File: config.mk
export PLATFORM = ihp-sg13g2
export DESIGN_NAME = glyph_fetch_flat
export DESIGN_NICKNAME = d
export VERILOG_FILES = /design/src/rtl/glyph_fetch_pkg.sv /design/src/rtl/glyph_fetch_if.sv /design/src/rtl/glyph_fetch.sv /design/src/flat_wrapper.sv
export SDC_FILE = /design/constraint.sdc
export NUM_CORES = 1
export LEC_CHECK = 0
export ABC_CLOCK_PERIOD_IN_PS = 1400
export BUFFER_PORTS_ARGS = -buffer_cell sg13g2_buf_2
export CORE_MARGIN = 17
export CORE_UTILIZATION = 46
export CTS_BUF_LIST = sg13g2_buf_16
export DETAILED_ROUTE_END_ITERATION = 16
export PLACE_DENSITY = 0.8
export SYNTH_ARGS = -nofsm -noshare
export SYNTH_HDL_FRONTEND = slang
export SYNTH_SLANG_ARGS = --single-unit
File: constraint.sdc
create_clock -name clk -period 1.4 [get_ports clk]
set_clock_uncertainty 0.15 [all_clocks]
set_input_delay 0.28 -clock clk [delete_from_list [all_inputs] [get_ports clk]]
set_output_delay 0.28 -clock clk [all_outputs]
set_load 0.03 [all_outputs]
File: src/rtl/glyph_fetch_pkg.sv
// Shared VGA text-mode definitions: colours, tile geometry, tile-byte layout
// and the constant-multiplier helper used for tile addressing.
package glyph_fetch_pkg;

    localparam int TILE_SIZE  = 16;
    localparam int VGA_COLS   = 40;
    localparam int VGA_ROWS   = 30;

    localparam logic [7:0] BLACK = 8'b000_000_00;
    localparam logic [7:0] WHITE = 8'b111_111_11;
    localparam logic [7:0] GREEN = 8'b000_111_00;
    localparam logic [7:0] BLUE  = 8'b000_000_11;
    localparam logic [7:0] RED   = 8'b111_000_00;

    // Tile byte: [7] blink, [6:5] colour select, [4:0] glyph index
    localparam int GLYPH_LSB  = 0;
    localparam int GLYPH_MSB  = 4;
    localparam int COLOUR_LSB = 5;
    localparam int COLOUR_MSB = 6;
    localparam int BLINK_POS  = 7;

    typedef enum logic [1:0] {
        SEL_WHITE = 2'd0,
        SEL_GREEN = 2'd1,
        SEL_BLUE  = 2'd2,
        SEL_RED   = 2'd3
    } colourSel_t;

    function automatic logic [7:0] colourOf(input logic [1:0] sel);
        case (colourSel_t'(sel))
            SEL_WHITE: colourOf = WHITE;
            SEL_GREEN: colourOf = GREEN;
            SEL_BLUE:  colourOf = BLUE;
            default:   colourOf = RED;
        endcase
    endfunction

    // row * cols as a sum of shifted copies (cols is a constant, so this
    // collapses to a couple of adders; 40 -> row*32 + row*8)
    function automatic logic [10:0] rowBase(input logic [4:0] row, input int cols);
        logic [10:0] acc;
        acc = '0;
        for (int i = 0; i < 11; i++) begin
            if (cols[i]) acc = acc + (11'(row) << i);
        end
        return acc;
    endfunction

endpackage

File: src/rtl/glyph_fetch_if.sv
// Tile RAM / glyph ROM read bus. No handshake: the master issues one address
// per clk and the memory returns its data exactly one clk later.
interface glyph_fetch_if;
    logic [10:0] tileAddr;
    logic [7:0]  tileData;
    logic [8:0]  glyphAddr;
    logic [15:0] glyphData;

    modport master (output tileAddr, output glyphAddr, input tileData, input glyphData);
    modport slave  (input tileAddr, input glyphAddr, output tileData, output glyphData);
endinterface

File: src/rtl/glyph_fetch.sv
// Text-mode glyph fetcher: four-stage pipeline from timing-generator coordinates
// to a registered RRR_GGG_BB pixel, with syncs and bright delayed to match.
module glyph_fetch
    import glyph_fetch_pkg::*;
#(
    parameter int COLS      = VGA_COLS,
    parameter int ROWS      = VGA_ROWS,
    parameter int BLINK_BIT = 5
) (
    input  logic          clk,
    input  logic          rst_n,
    input  logic [9:0]    hCount,
    input  logic [9:0]    vCount,
    input  logic          bright,
    input  logic          hSync,
    input  logic          vSync,
    glyph_fetch_if.master mem,
    output logic [7:0]    rgb,
    output logic          hSyncOut,
    output logic          vSyncOut,
    output logic          brightOut,
    output logic [5:0]    frameCount
);

    localparam logic [10:0] H_END = 11'(COLS * TILE_SIZE);
    localparam logic [10:0] V_END = 11'(ROWS * TILE_SIZE);

    logic [9:0]  h1, v1, h2, v2, h3, v3;
    logic        b1, b2, b3;
    logic [1:0]  colour3;
    logic        blink3;
    logic [3:0]  hsDly, vsDly;
    logic        inRange0;
    logic [10:0] addrNext;
    logic        pixelOn;
    logic        blank;

    // Out-of-range coordinates fetch tile 0; the stage-3 range check blanks them
    always_comb begin
        inRange0 = ({1'b0, hCount} < H_END) && ({1'b0, vCount} < V_END);
        addrNext = '0;
        if (inRange0) addrNext = rowBase(vCount[8:4], COLS) + 11'(hCount[9:4]);
    end

    // Each stage carries its own coordinate copy so the hCount wrap needs no special case
    always_ff @(posedge clk or negedge rst_n) begin
        if (!rst_n) begin
            mem.tileAddr <= '0;
            h1 <= '0; v1 <= '0; b1 <= 1'b0;
            h2 <= '0; v2 <= '0; b2 <= 1'b0;
            h3 <= '0; v3 <= '0; b3 <= 1'b0;
            colour3 <= '0;
            blink3  <= 1'b0;
        end else begin
            mem.tileAddr <= addrNext;
            h1 <= hCount; v1 <= vCount; b1 <= bright;
            h2 <= h1;     v2 <= v1;     b2 <= b1;
            h3 <= h2;     v3 <= v2;     b3 <= b2;
            colour3 <= mem.tileData[COLOUR_MSB:COLOUR_LSB];
            blink3  <= mem.tileData[BLINK_POS];
        end
    end

    assign mem.glyphAddr = {mem.tileData[GLYPH_MSB:GLYPH_LSB], v2[3:0]};

    always_comb begin
        pixelOn = mem.glyphData[~h3[3:0]];
        blank   = !b3
               || ({1'b0, h3} >= H_END)
               || ({1'b0, v3} >= V_END)
               || (blink3 && frameCount[BLINK_BIT]);
    end

    always_ff @(posedge clk or negedge rst_n) begin
        if (!rst_n) begin
            hsDly      <= '1;
            vsDly      <= '1;
            rgb        <= BLACK;
            brightOut  <= 1'b0;
            frameCount <= '0;
        end else begin
            hsDly     <= {hsDly[2:0], hSync};
            vsDly     <= {vsDly[2:0], vSync};
            brightOut <= b3;
            rgb       <= (pixelOn && !blank) ? colourOf(colour3) : BLACK;
            // vsDly[0] is the registered vSync; falling edge when the older copy is still high
            if (vsDly[1] && !vsDly[0]) frameCount <= frameCount + 6'd1;
        end
    end

    assign hSyncOut = hsDly[3];
    assign vSyncOut = vsDly[3];

endmodule

File: src/flat_wrapper.sv
// flat-port wrapper written by rule: the top's interface ports become plain ports
module glyph_fetch_flat import glyph_fetch_pkg::*;
#(
    parameter int COLS      = VGA_COLS,
    parameter int ROWS      = VGA_ROWS,
    parameter int BLINK_BIT = 5
)
  (clk, rst_n, hCount, vCount, bright, hSync, vSync, rgb, hSyncOut, vSyncOut, brightOut, frameCount, mem_tileAddr, mem_glyphAddr, mem_tileData, mem_glyphData);
  glyph_fetch_if mem_i ();
  input  logic clk;
  input  logic rst_n;
  input  logic [9:0] hCount;
  input  logic [9:0] vCount;
  input  logic bright;
  input  logic hSync;
  input  logic vSync;
  output logic [7:0] rgb;
  output logic hSyncOut;
  output logic vSyncOut;
  output logic brightOut;
  output logic [5:0] frameCount;
  output wire logic [$bits(mem_i.tileAddr)-1:0] mem_tileAddr;
  output wire logic [$bits(mem_i.glyphAddr)-1:0] mem_glyphAddr;
  input wire logic [$bits(mem_i.tileData)-1:0] mem_tileData;
  input wire logic [$bits(mem_i.glyphData)-1:0] mem_glyphData;
  assign mem_tileAddr = mem_i.tileAddr;
  assign mem_glyphAddr = mem_i.glyphAddr;
  assign mem_i.tileData = mem_tileData;
  assign mem_i.glyphData = mem_glyphData;
  glyph_fetch #(.COLS(COLS), .ROWS(ROWS), .BLINK_BIT(BLINK_BIT)) u_core (.clk(clk), .rst_n(rst_n), .hCount(hCount), .vCount(vCount), .bright(bright), .hSync(hSync), .vSync(vSync), .mem(mem_i), .rgb(rgb), .hSyncOut(hSyncOut), .vSyncOut(vSyncOut), .brightOut(brightOut), .frameCount(frameCount));
endmodule
==> impl_results.md, run 1 <==
- Max-fanout violation count: 1
- Violated checks: max-fanout violations
- First-pass DRT Iterations: 4
- Post-Layout Cell Count: 340
- GPL Wtd Cong: 0.491
- N_diodes: 0
- Detailed Place HPWL: 6.05 mm
- Count leader, synth: dfrbpq_1
- CORE AREA: 11400 sq um
- FP Rows: 28
- Post-synthesis cell area: 5360 sq um
- Vias: 1859
- Total CTS buffers: 17
- RSZ-0062 raised after global routing: false
- Fin nets: 390
- Initial detailed-routing violation count: 55
- Largest stage delay on the critical path: 0.22 ns
- First-pass GRT wire length: 12.2 mm
- DRC: 0
- Total GRT Usage: 5.55%
- Hold depth: 1
- WHS: 0.0131 ns
- Post-synth top area share: 72.2%
- Area Overhead vs Synth: 32.5%
- Fin util: 62.4%
- Initial Util: 47.1%
- Die X: 142 um
- Peak VDD IR: 0.00588 V
- Top cells by area, synth: dfrbpq_1 72%, mux4_1 2.8%, xnor2_1 2.7%
- Clk Latency, worst-skew pair: 0.21 ns
- Longest Clk Path Bufs: 2
- Final cycle utilization of the critical path: 87.3%
- Hold EP: u_core.v1[0]
- Fillcell total: 538
- Post-synth top area cell: dfrbpq_1
- Crit start category: register
- Clk sinks: 79
- Clock-pin transition on the worst setup and hold timing paths: 0.02 ns
- CTS root buffer: buf_16
- Crit path DAT: 1.16 ns
- Yosys cell types: 31
- CTS tree: done
- Worst Reg2Reg Path Length in Cells: 6
- I/O Pins: 86
- Fmax achieved: 818 MHz
- Worst R2R Start: u_core.h3[0]
- Layout cell share with drive strength beyond 1: 30.9%
- Synth cell count leaders: 79 x dfrbpq_1, 17 x buf_1, 16 x nor2_1, 13 x inv_1, 12 x nand2_1
- Ys flop type: dfrbpq_1
- Relative slew slack: 91.2%
- Slew @ Worst Pin: 0.221 ns
- Number of port buffers: 75
- Routed WL per cell: 23.4 um
- Final setup vio count: 0
- Status: finished, violations left
- Placed insts: 312
- CP Max Fanout: 3
- Synth Instances: 220
- Syn nets: 269
- Vias per cell: 5.47
- Post-CTS Setup Bufs: 0
- Routed wire length: 7.95 mm
- Crit-path cells: mux4_1 > nor2b_1 > a21oi_1 > o21ai_1 > nand4_1 > nor2_1
- Vias in the first global route: 1863
- H-Tree Level Count: 4
- # Max-Cap Violations: 0
- Hold_buf cts: 4
- Hold WC Path Type: input pin to register
- Worst R2R End: u_core.rgb[6]
- Register area share after synthesis: 72.2%
- Largest net degree at the start of global routing: 17
- Type of the worst setup path: register to register
- TAP cells: 0
- Ys Warns: 1
- Max-slew violations: 0
- Die extent in y: 142 um
- Total congestion overflow: 0
- Data required time at the worst endpoint: 1.33 ns
- Slowest CP cell: mux4_1
- Power Density: 871 nW/um^2
- Final hold viol count: 0
- R2r setup slk: 0.18 ns
- #FFs+latches synth: 79
- Worst hold start: vCount[0]
- Syn_area_per_cell: 24.4 sq um
- Die Area: 20200 sq um
- Initial antenna violation count: 0
- Lkg Pwr: 0.329 uW
- PostCTS Resize Cnt: 0
- Routed Antenna Nets: 0
- Crit. End Element: register
- Crit path time final: 1.22 ns
-- area by class of cell --
type / instances / area, sq um / share of cell area, %
inverter: 13 / 70.8 / 0.996
multi-input combinational: 108 / 1240 / 17.5
clock buffer: 17 / 771 / 10.9
timing repair buffer: 122 / 1140 / 16.1
clock inverter: 1 / 5.44 / 0.0766
sequential: 79 / 3870 / 54.5
-- worst max path at each step --
| stage | depth (start not counted) | endpoint | startpoint | slack [ns] |
|---|---|---|---|---|
| after floorplan | 7 | u_core.mem.tileAddr[9] | vCount[8] | 0.05 |
| after global placement | 7 | u_core.mem.tileAddr[9] | vCount[5] | 0.01 |
| after detailed placement | 7 | u_core.mem.tileAddr[9] | vCount[5] | -0.03 |
| after CTS | 6 | u_core.rgb[1] | u_core.h3[0] | 0.16 |
| after global routing | 6 | u_core.rgb[4] | u_core.h3[0] | 0.07 |
| final | 6 | u_core.rgb[6] | u_core.h3[0] | 0.18 |
-- power breakdown --
part	switching, uW	total [uW]	internal [uW]
clock	662	2410	1750
sequential	65.3	3290	3220
combinational	269	490	221
-- kinds of logic (layout without fill, tap and decap cells) --
logic type,after synthesis,after routing,share of synthesized area (%)
XOR/XNOR,16,16,4.33
multiplexers,8,8,4.20
AND/OR/NAND/NOR,60,60,10.1
AO/OA/AOI/OAI,24,24,4.53
buffers and inverters,33,153,4.67
flip-flops,79,79,72.2
-- critical path, delay by kind of cell (launching register included) --
kind	cells	cell delay, ns
flip-flops	1	0.21
multiplexers	1	0.22
AND/OR/NAND/NOR	3	0.35
AO/OA/AOI/OAI	2	0.16
-- flip-flops by register name, summed over array words and instances (netlist names), 5 cells and up --
register             flops
u_core.frameCount        6
u_core.h3                7
u_core.v1                9
u_core.mem.tileAddr     11
u_core.v2                9
u_core.h2                7
u_core.v3                5
u_core.h1                7
-- per-layer routing --
layer   vias up  global-route usage [%]  wire length, um
Metal1     1029                       -                -
Metal2      792                    15.6             4660
Metal3       38                    7.51             3140
Metal4        0                       0              158
Metal5        -                       0                0
-- cell usage in the layout, fill, tap and decap left out, drive strengths merged, types with 2 or more instances in the layout --
| cell type | count |
|---|---|
| buf | 129 |
| dfrbpq | 79 |
| nor2 | 16 |
| inv | 14 |
| nand2 | 12 |
| xnor2 | 10 |
| o21ai | 10 |
| dlygate4sd3 | 10 |
| a21oi | 10 |
| xor2 | 6 |
| and2 | 5 |
| mux2 | 4 |
| mux4 | 4 |
| nor3 | 4 |
| or2 | 3 |
| a221oi | 3 |
| nand2b | 3 |
| nand4 | 3 |
| nand3 | 3 |
| nor2b | 3 |
| and3 | 2 |
| or4 | 2 |
-- through the flow --
| step | setup WS [ns] | TNS (ns) | cell area [sq um] | total power [uW] |
|---|---|---|---|---|
| after floorplan | 0.0466 | 0 | 5360 | 3570 |
| after global placement | 0.0107 | 0 | 6160 | 3770 |
| after detailed placement | -0.0311 | -0.0575 | 6160 | 3790 |
| after CTS | 0.161 | 0 | 7010 | 6230 |
| after global routing | 0.0714 | 0 | 7100 | 6370 |
| final | 0.178 | 0 | 7100 | 6190 |
(Power assumes the default switching activity.)
==> run 2: changes to the inputs <==
--- a/config.mk
+++ b/config.mk
@@ -11,6 +11,7 @@
 export CORE_UTILIZATION = 46
 export CTS_BUF_LIST = sg13g2_buf_16
 export DETAILED_ROUTE_END_ITERATION = 16
+export GPL_TIMING_DRIVEN = 0
 export PLACE_DENSITY = 0.8
 export SYNTH_ARGS = -nofsm -noshare
 export SYNTH_HDL_FRONTEND = slang
==> run 2 against run 1 <==
  * The run still ends with max-fanout violations unresolved
  * Critical path depth is 4 higher
  * Sequential power hardly changed
  * Clock-buffer cell count stayed put
  * Sequential cell count stayed put
  * Non-clock buffer count is 12 higher
  * Maximum frequency is 8.8% lower
  * Power is 0.42% higher
==> impl_results.md, run 2 (same netlist as run 1, synthesis figures left out) <==
- Status: finished, violations left
- Violated checks: max-fanout violations
- First-pass GRT wire length: 13.0 mm (+6.4%)
- Crit. End Element: register
- Type of the worst setup path: input pin to register
- Top flop regs: u_core.mem.tileAddr (11), u_core.v1 (9), u_core.v2 (9)
- Routed Antenna Nets: 0 (unchanged)
- Final setup vio count: 0 (unchanged)
- Worst R2R End: u_core.rgb[4]
- Setup ws final: 0.0595 ns (-0.119 ns)
- I/O Pins: 86 (unchanged)
- Worst Reg2Reg Path Length in Cells: 6 (unchanged)
- Final hold viol count: 0 (unchanged)
- Peak VDD IR: 0.0138 V (+130%)
- Power Total: 6220 uW (+0.42%)
- Max-fanout violation count: 1 (unchanged)
- Crit start category: input pin
- Fin nets: 402 (+3.1%)
- Relative slew slack: 91.4% (+0.19 points)
- Sw power: 1010 uW (+1.8%)
- DR WL Metal4: 266 um (+68%)
- Initial detailed-routing violation count: 76 (+38%)
- FP Rows: 28 (unchanged)
- Clock-pin transition on the worst setup and hold timing paths: 0.02 ns (about the same)
- DRC: 0 (unchanged)
- Total GRT Usage: 5.86% (+0.31 points)
- Vias: 1895 (+1.9%)
- R2r setup slk: 0.17 ns (about the same)
- Clk Latency, worst-skew pair: 0.20 ns (about the same)
- Total CTS buffers: 17 (unchanged)
- Max FFs per register: 11 (unchanged)
- Crit path DAT: 1.27 ns (+0.11 ns)
- Vias in the first global route: 1915 (+2.8%)
- Fmax achieved: 746 MHz (-8.8%)
- Post-Route Setup TNS: 0 ns (unchanged)
- Initial antenna violation count: 0 (unchanged)
- # Max-Cap Violations: 0 (unchanged)
- Data required time at the worst endpoint: 1.33 ns (about the same)
- N_diodes: 0 (unchanged)
- Slew @ Worst Pin: 0.217 ns (-0.00474 ns)
- CP Max Fanout: 8 (+5)
- Clk sinks: 79 (unchanged)
- Crit path time final: 1.34 ns (+0.119 ns)
- Max-slew violations: 0 (unchanged)
- CORE AREA: 11400 sq um (unchanged)
- Layout cell share with drive strength beyond 1: 32.1% (+1.2 points)
- Comb pwr share: 8.3% (+0.4 points)
- Total congestion overflow: 0 (unchanged)
- Most frequent cells in the layout: 87 x buf_2, 79 x dfrbpq_1, 34 x buf_1
- Routed wire length: 8.57 mm (+7.8%)
- Largest net degree at the start of global routing: 17 (unchanged)
- First-pass DRT Iterations: 4 (unchanged)
- CTS root buffer: buf_16
- Internal Power: 5200 uW (+0.15%)
- Placed Area: 6220 sq um (+0.97%)
- Power Density: 859 nW/um^2 (-1.4%)
- GPL Wtd Cong: 0.490 (about the same)
- Number of port buffers: 79 (+5.3%)
- Detailed Place HPWL: 6.57 mm (+8.6%)
- Die extent in y: 142 um (unchanged)
- Sw frac: 16.3% (+0.22 points)
- Dpl ws: -0.301 ns (-0.270 ns)
- Biggest register: u_core.mem.tileAddr
- CP Launch Point: vCount[8]
- Area Overhead vs Synth: 35.0%
- Wl on Metal2: 5.06 mm (+8.7%)
- WHS: 0.0111 ns (-0.00191 ns)
- TAP cells: 0 (unchanged)
- Vias per cell: 5.38 (-1.5%)
- Hold WC Path Type: input pin to register
- Clk pwr share: 38.8% (-0.2 points)
- Lkg Pwr: 0.322 uW (-2.0%)
- CTS tree: done
- Final instance area: 7240 sq um (+1.9%)
- Longest Clk Path Bufs: 2 (unchanged)
- Final cycle utilization of the critical path: 95.7% (+8.5 points)
- Worst R2R Start: u_core.h3[0]
- H-Tree Level Count: 4 (unchanged)
- Setup crit end: u_core.mem.tileAddr[8]
- Routed WL per cell: 24.4 um (+4.1%)
- Seq pwr share: 52.9% (-0.2 points)
- Metal3 routed WL: 3.24 mm (+3.3%)
- Die Area: 20200 sq um (unchanged)
- Initial Util: 47.1% (unchanged)
- Commonest non-fill, non-tap cell in the layout: buf_2
- Die X: 142 um (unchanged)
run 2: worst min path at each step:
stage	startpoint	endpoint	cells after the start
floorplan	u_core.b1	u_core.b2	0
global placement	u_core.vsDly[2]	u_core.vsDly[3]	0
detailed placement	u_core.h1[2]	u_core.h2[2]	0
CTS	mem_tileData[5]	u_core.colour3[0]	1
global route	mem_tileData[7]	u_core.blink3	1
finish	mem_tileData[7]	u_core.blink3	1
run 2: metal layers:
layer | vias up | share of wire (%) | GRT usage, %
Metal4 | 0 | 3.1 | 0
Metal2 | 785 | 59 | 16.4
Metal1 | 1059 | - | -
Metal5 | - | 0 | 0
Metal3 | 51 | 38 | 8.01
run 2: stage by stage:
stage / util [%] / std cells
finish: 63.6 / 352
global route: 63.6 / 352
CTS: 62.3 / 343
detailed placement: 54.7 / 319
global placement: 53.4 / 299
floorplan: - / 220
run 2: what timing repair did:
item,CTS,global route
endpoints found under the setup margin,4,4
cloned,0,0
pin swaps,2,5
hold endpoints to repair,5,5
gates resized for setup,3,7
setup buffers,1,4
hold buffers,5,5
run 2: critical path: stages:
cell      delay (ns)
buf_2           0.07
buf_8           0.07
buf_4           0.09
inv_2           0.05
mux2_1          0.16
a221oi_1        0.16
buf_2           0.12
nor3_2          0.05
or3_1           0.16
a21oi_1         0.07
run 2: layout make-up:
type | count | area [sq um]
timing repair buffer | 114 | 1080
multi-input combinational | 108 | 1260
sequential | 79 | 3870
inverter | 13 | 72.6
clock buffer | 17 | 771
clock inverter | 1 | 5.44
buffer | 20 | 180
fill | 539 | 4140
run 2: power groups by stage:
stage	clock network, uW	registers, uW	logic [uW]
final	2410	3290	515
after global routing	2540	3300	558
after CTS	2450	3290	504
after detailed placement	0	3310	491
after global placement	0	3300	463
after floorplan	0	3390	182
==> run 3: changes to the inputs <==
--- a/config.mk
+++ b/config.mk
@@ -8,11 +8,10 @@
 export ABC_CLOCK_PERIOD_IN_PS = 1400
 export BUFFER_PORTS_ARGS = -buffer_cell sg13g2_buf_2
 export CORE_MARGIN = 17
-export CORE_UTILIZATION = 46
-export CTS_BUF_LIST = sg13g2_buf_16
+export CORE_UTILIZATION = 40
 export DETAILED_ROUTE_END_ITERATION = 16
 export GPL_TIMING_DRIVEN = 0
-export PLACE_DENSITY = 0.8
+export PLACE_DENSITY = 0.71
 export SYNTH_ARGS = -nofsm -noshare
 export SYNTH_HDL_FRONTEND = slang
 export SYNTH_SLANG_ARGS = --single-unit
==> run 3 against run 2 <==
  * The run still ends with max-fanout violations unresolved
  * Worst setup slack worse by 0.0038 ns
  * Wire length rose by 0.34%
  * Non-clock buffer count up 12
  * Final cell count is 3.4% higher
  * First-iteration DRC count is 42% higher
  * Die area up 11%
  * Via count rose by 2.2%
  * Cell area down 2.5%
  * Critical endpoint is now u_core.mem.tileAddr[9]
==> impl_results.md, run 3 (same netlist as run 1, synthesis figures left out) <==
- Initial Util: 41.0% (-6.1 points)
- Routed wire length: 8.60 mm (+0.34%)
- Power Total: 5190 uW (-16%)
- Max FFs per register: 11 (unchanged)
- Clk Latency, worst-skew pair: 0.33 ns (+0.13 ns)
- Total CTS buffers: 17 (unchanged)
- Longest Clk Path Bufs: 2 (unchanged)
- CORE AREA: 13100 sq um (+15%)
- N_diodes: 0 (unchanged)
- Crit path time final: 1.34 ns (+0.00379 ns)
- Lkg Pwr: 0.436 uW (+35%)
- Final setup vio count: 0 (unchanged)
- TAP cells: 0 (unchanged)
- Top flop regs: u_core.mem.tileAddr (11), u_core.v1 (9), u_core.v2 (9)
- GPL Wtd Cong: 0.500 (+2.0%)
- Fin nets: 414 (+3.0%)
- I/O Pins: 86 (unchanged)
- Largest net degree at the start of global routing: 17 (unchanged)
- Initial detailed-routing violation count: 108 (+42%)
- Fin util: 54.0% (-9.6 points)
- DRC: 0 (unchanged)
- Biggest register: u_core.mem.tileAddr
- Number of port buffers: 79 (unchanged)
- Hold WC Path Type: input pin to register
- Vias: 1937 (+2.2%)
- CTS tree: done
- Power Density: 736 nW/um^2 (-14%)
- Detailed Place HPWL: 6.43 mm (-2.2%)
- Crit path DAT: 1.39 ns (+0.12 ns)
- First-pass GRT wire length: 13.5 mm (+4.1%)
- Routed Antenna Nets: 0 (unchanged)
- Relative slew slack: 87.6% (-3.7 points)
- Crit start category: input pin
- Die extent in y: 150 um (+5.5%)
- Most frequent cells in the layout: 82 x buf_2, 79 x dfrbpq_1, 36 x buf_1
- Final hold viol count: 0 (unchanged)
- Crit. End Element: register
- Type of the worst setup path: input pin to register
- Vias in the first global route: 2098 (+9.6%)
- Violated checks: max-fanout violations
- Max-fanout violation count: 1 (unchanged)
- RSZ-0062 raised after global routing: false
- Status: finished, violations left
- # Max-Cap Violations: 0 (unchanged)
- Post-Layout Cell Count: 364 (+3.4%)
- Slew @ Worst Pin: 0.310 ns (+0.0932 ns)
- Final instance area: 7060 sq um (-2.5%)
- H-Tree Level Count: 4 (unchanged)
- Initial antenna violation count: 0 (unchanged)
- Commonest non-fill, non-tap cell in the layout: buf_2
- Peak VDD IR: 0.00555 V (-60%)
- Total GRT Usage: 5.46% (-0.41 points)
- Vias per cell: 5.32 (-1.2%)
- Max-slew violations: 0 (unchanged)
- FP Rows: 30 (+7.1%)
- Final cycle utilization of the critical path: 96.0% (+0.27 points)
- Total congestion overflow: 0 (unchanged)
- Data required time at the worst endpoint: 1.45 ns (+0.12 ns)
- Fmax achieved: 744 MHz (-0.28%)
- Die Area: 22400 sq um (+11%)
- Layout cell share with drive strength beyond 1: 28.6% (-3.5 points)
- Routed WL per cell: 23.6 um (-3.0%)
- Area Overhead vs Synth: 31.6%
- Die X: 150 um (+5.5%)
- CP Max Fanout: 8 (unchanged)
- CTS root buffer: buf_4
- Clock-pin transition on the worst setup and hold timing paths: 0.03 ns (about the same)
- First-pass DRT Iterations: 4 (unchanged)
- Placed insts: 319 (unchanged)
- Placed Area: 6220 sq um (unchanged)
- Clk sinks: 79 (unchanged)
run 3: cell types whose count changed in the layout (fill, tap and decap cells not counted), sizes merged:
cell,delta
dlygate4sd3,+16
buf,-4
run 3: critical path: stages:
cell and delay (ns):
buf_2 0.07, buf_1 0.17, xnor2_1 0.19, and4_1 0.21
a21oi_2 0.06, nor3_2 0.18, or4_1 0.15, nand3_1 0.08
run 3: metrics by stage:
| stage | setup TNS [ns] | hold WS, ns | setup slack [ns] |
|---|---|---|---|
| 6_report | 0 | 0.0236 | 0.0557 |
| 5_1_grt | 0 | 0.00570 | 0.000921 |
| 4_1_cts | 0 | 0.00680 | 0.0326 |
| 3_5_place_dp | -2.38 | 0.0342 | -0.318 |
| 3_3_place_gp | -15.31 | 0.0339 | -0.208 |
| 2_1_floorplan | 0 | 0.0336 | 0.0466 |
run 3: layout make-up:
cell class | instances | area (sq um)
Inverter | 13 | 70.8
Sequential cell | 79 | 3870
Fill cell | 667 | 6010
Buffer | 20 | 180
Multi-Input combinational cell | 108 | 1240
Clock buffer | 17 | 392
Clock inverter | 1 | 5.44
Timing Repair Buffer | 126 | 1300
run 3: what timing repair did:
item | in CTS | in global routing
endpoints found under the setup margin | 0 | 3
hold buffers | 26 | 0
gates resized for setup | 0 | 2
setup buffers | 0 | 1
endpoints found under the hold margin | 26 | 0
run 3: final timing paths:
check	slack, ns	end	startpoint	depth (start not counted)
worst max-delay path	0.06	u_core.mem.tileAddr[9]	hCount[9]	8
worst min-delay path	0.02	u_core.mem.tileAddr[3]	hCount[7]	3
worst max register to register	0.17	u_core.rgb[1]	u_core.h3[0]	6
worst min register to register	0.04	u_core.h3[9]	u_core.h2[9]	0
max in group asynchronous	0.29	u_core.v2[1]	rst_n	5
min in group asynchronous	0.11	u_core.mem.tileAddr[5]	rst_n	2
run 3: power by group:
group | switching (uW) | internal [uW]
logic | 283 | 246
clock network | 525 | 861
registers | 61.7 | 3220
run 3: routing by layer:
layer	routed length (um)	global-route usage, %	vias up
Metal2	4800	13.9	813
Metal3	3520	8.40	47
Metal4	276	0.144	0
Metal1	-	-	1077
Metal5	0	0	-
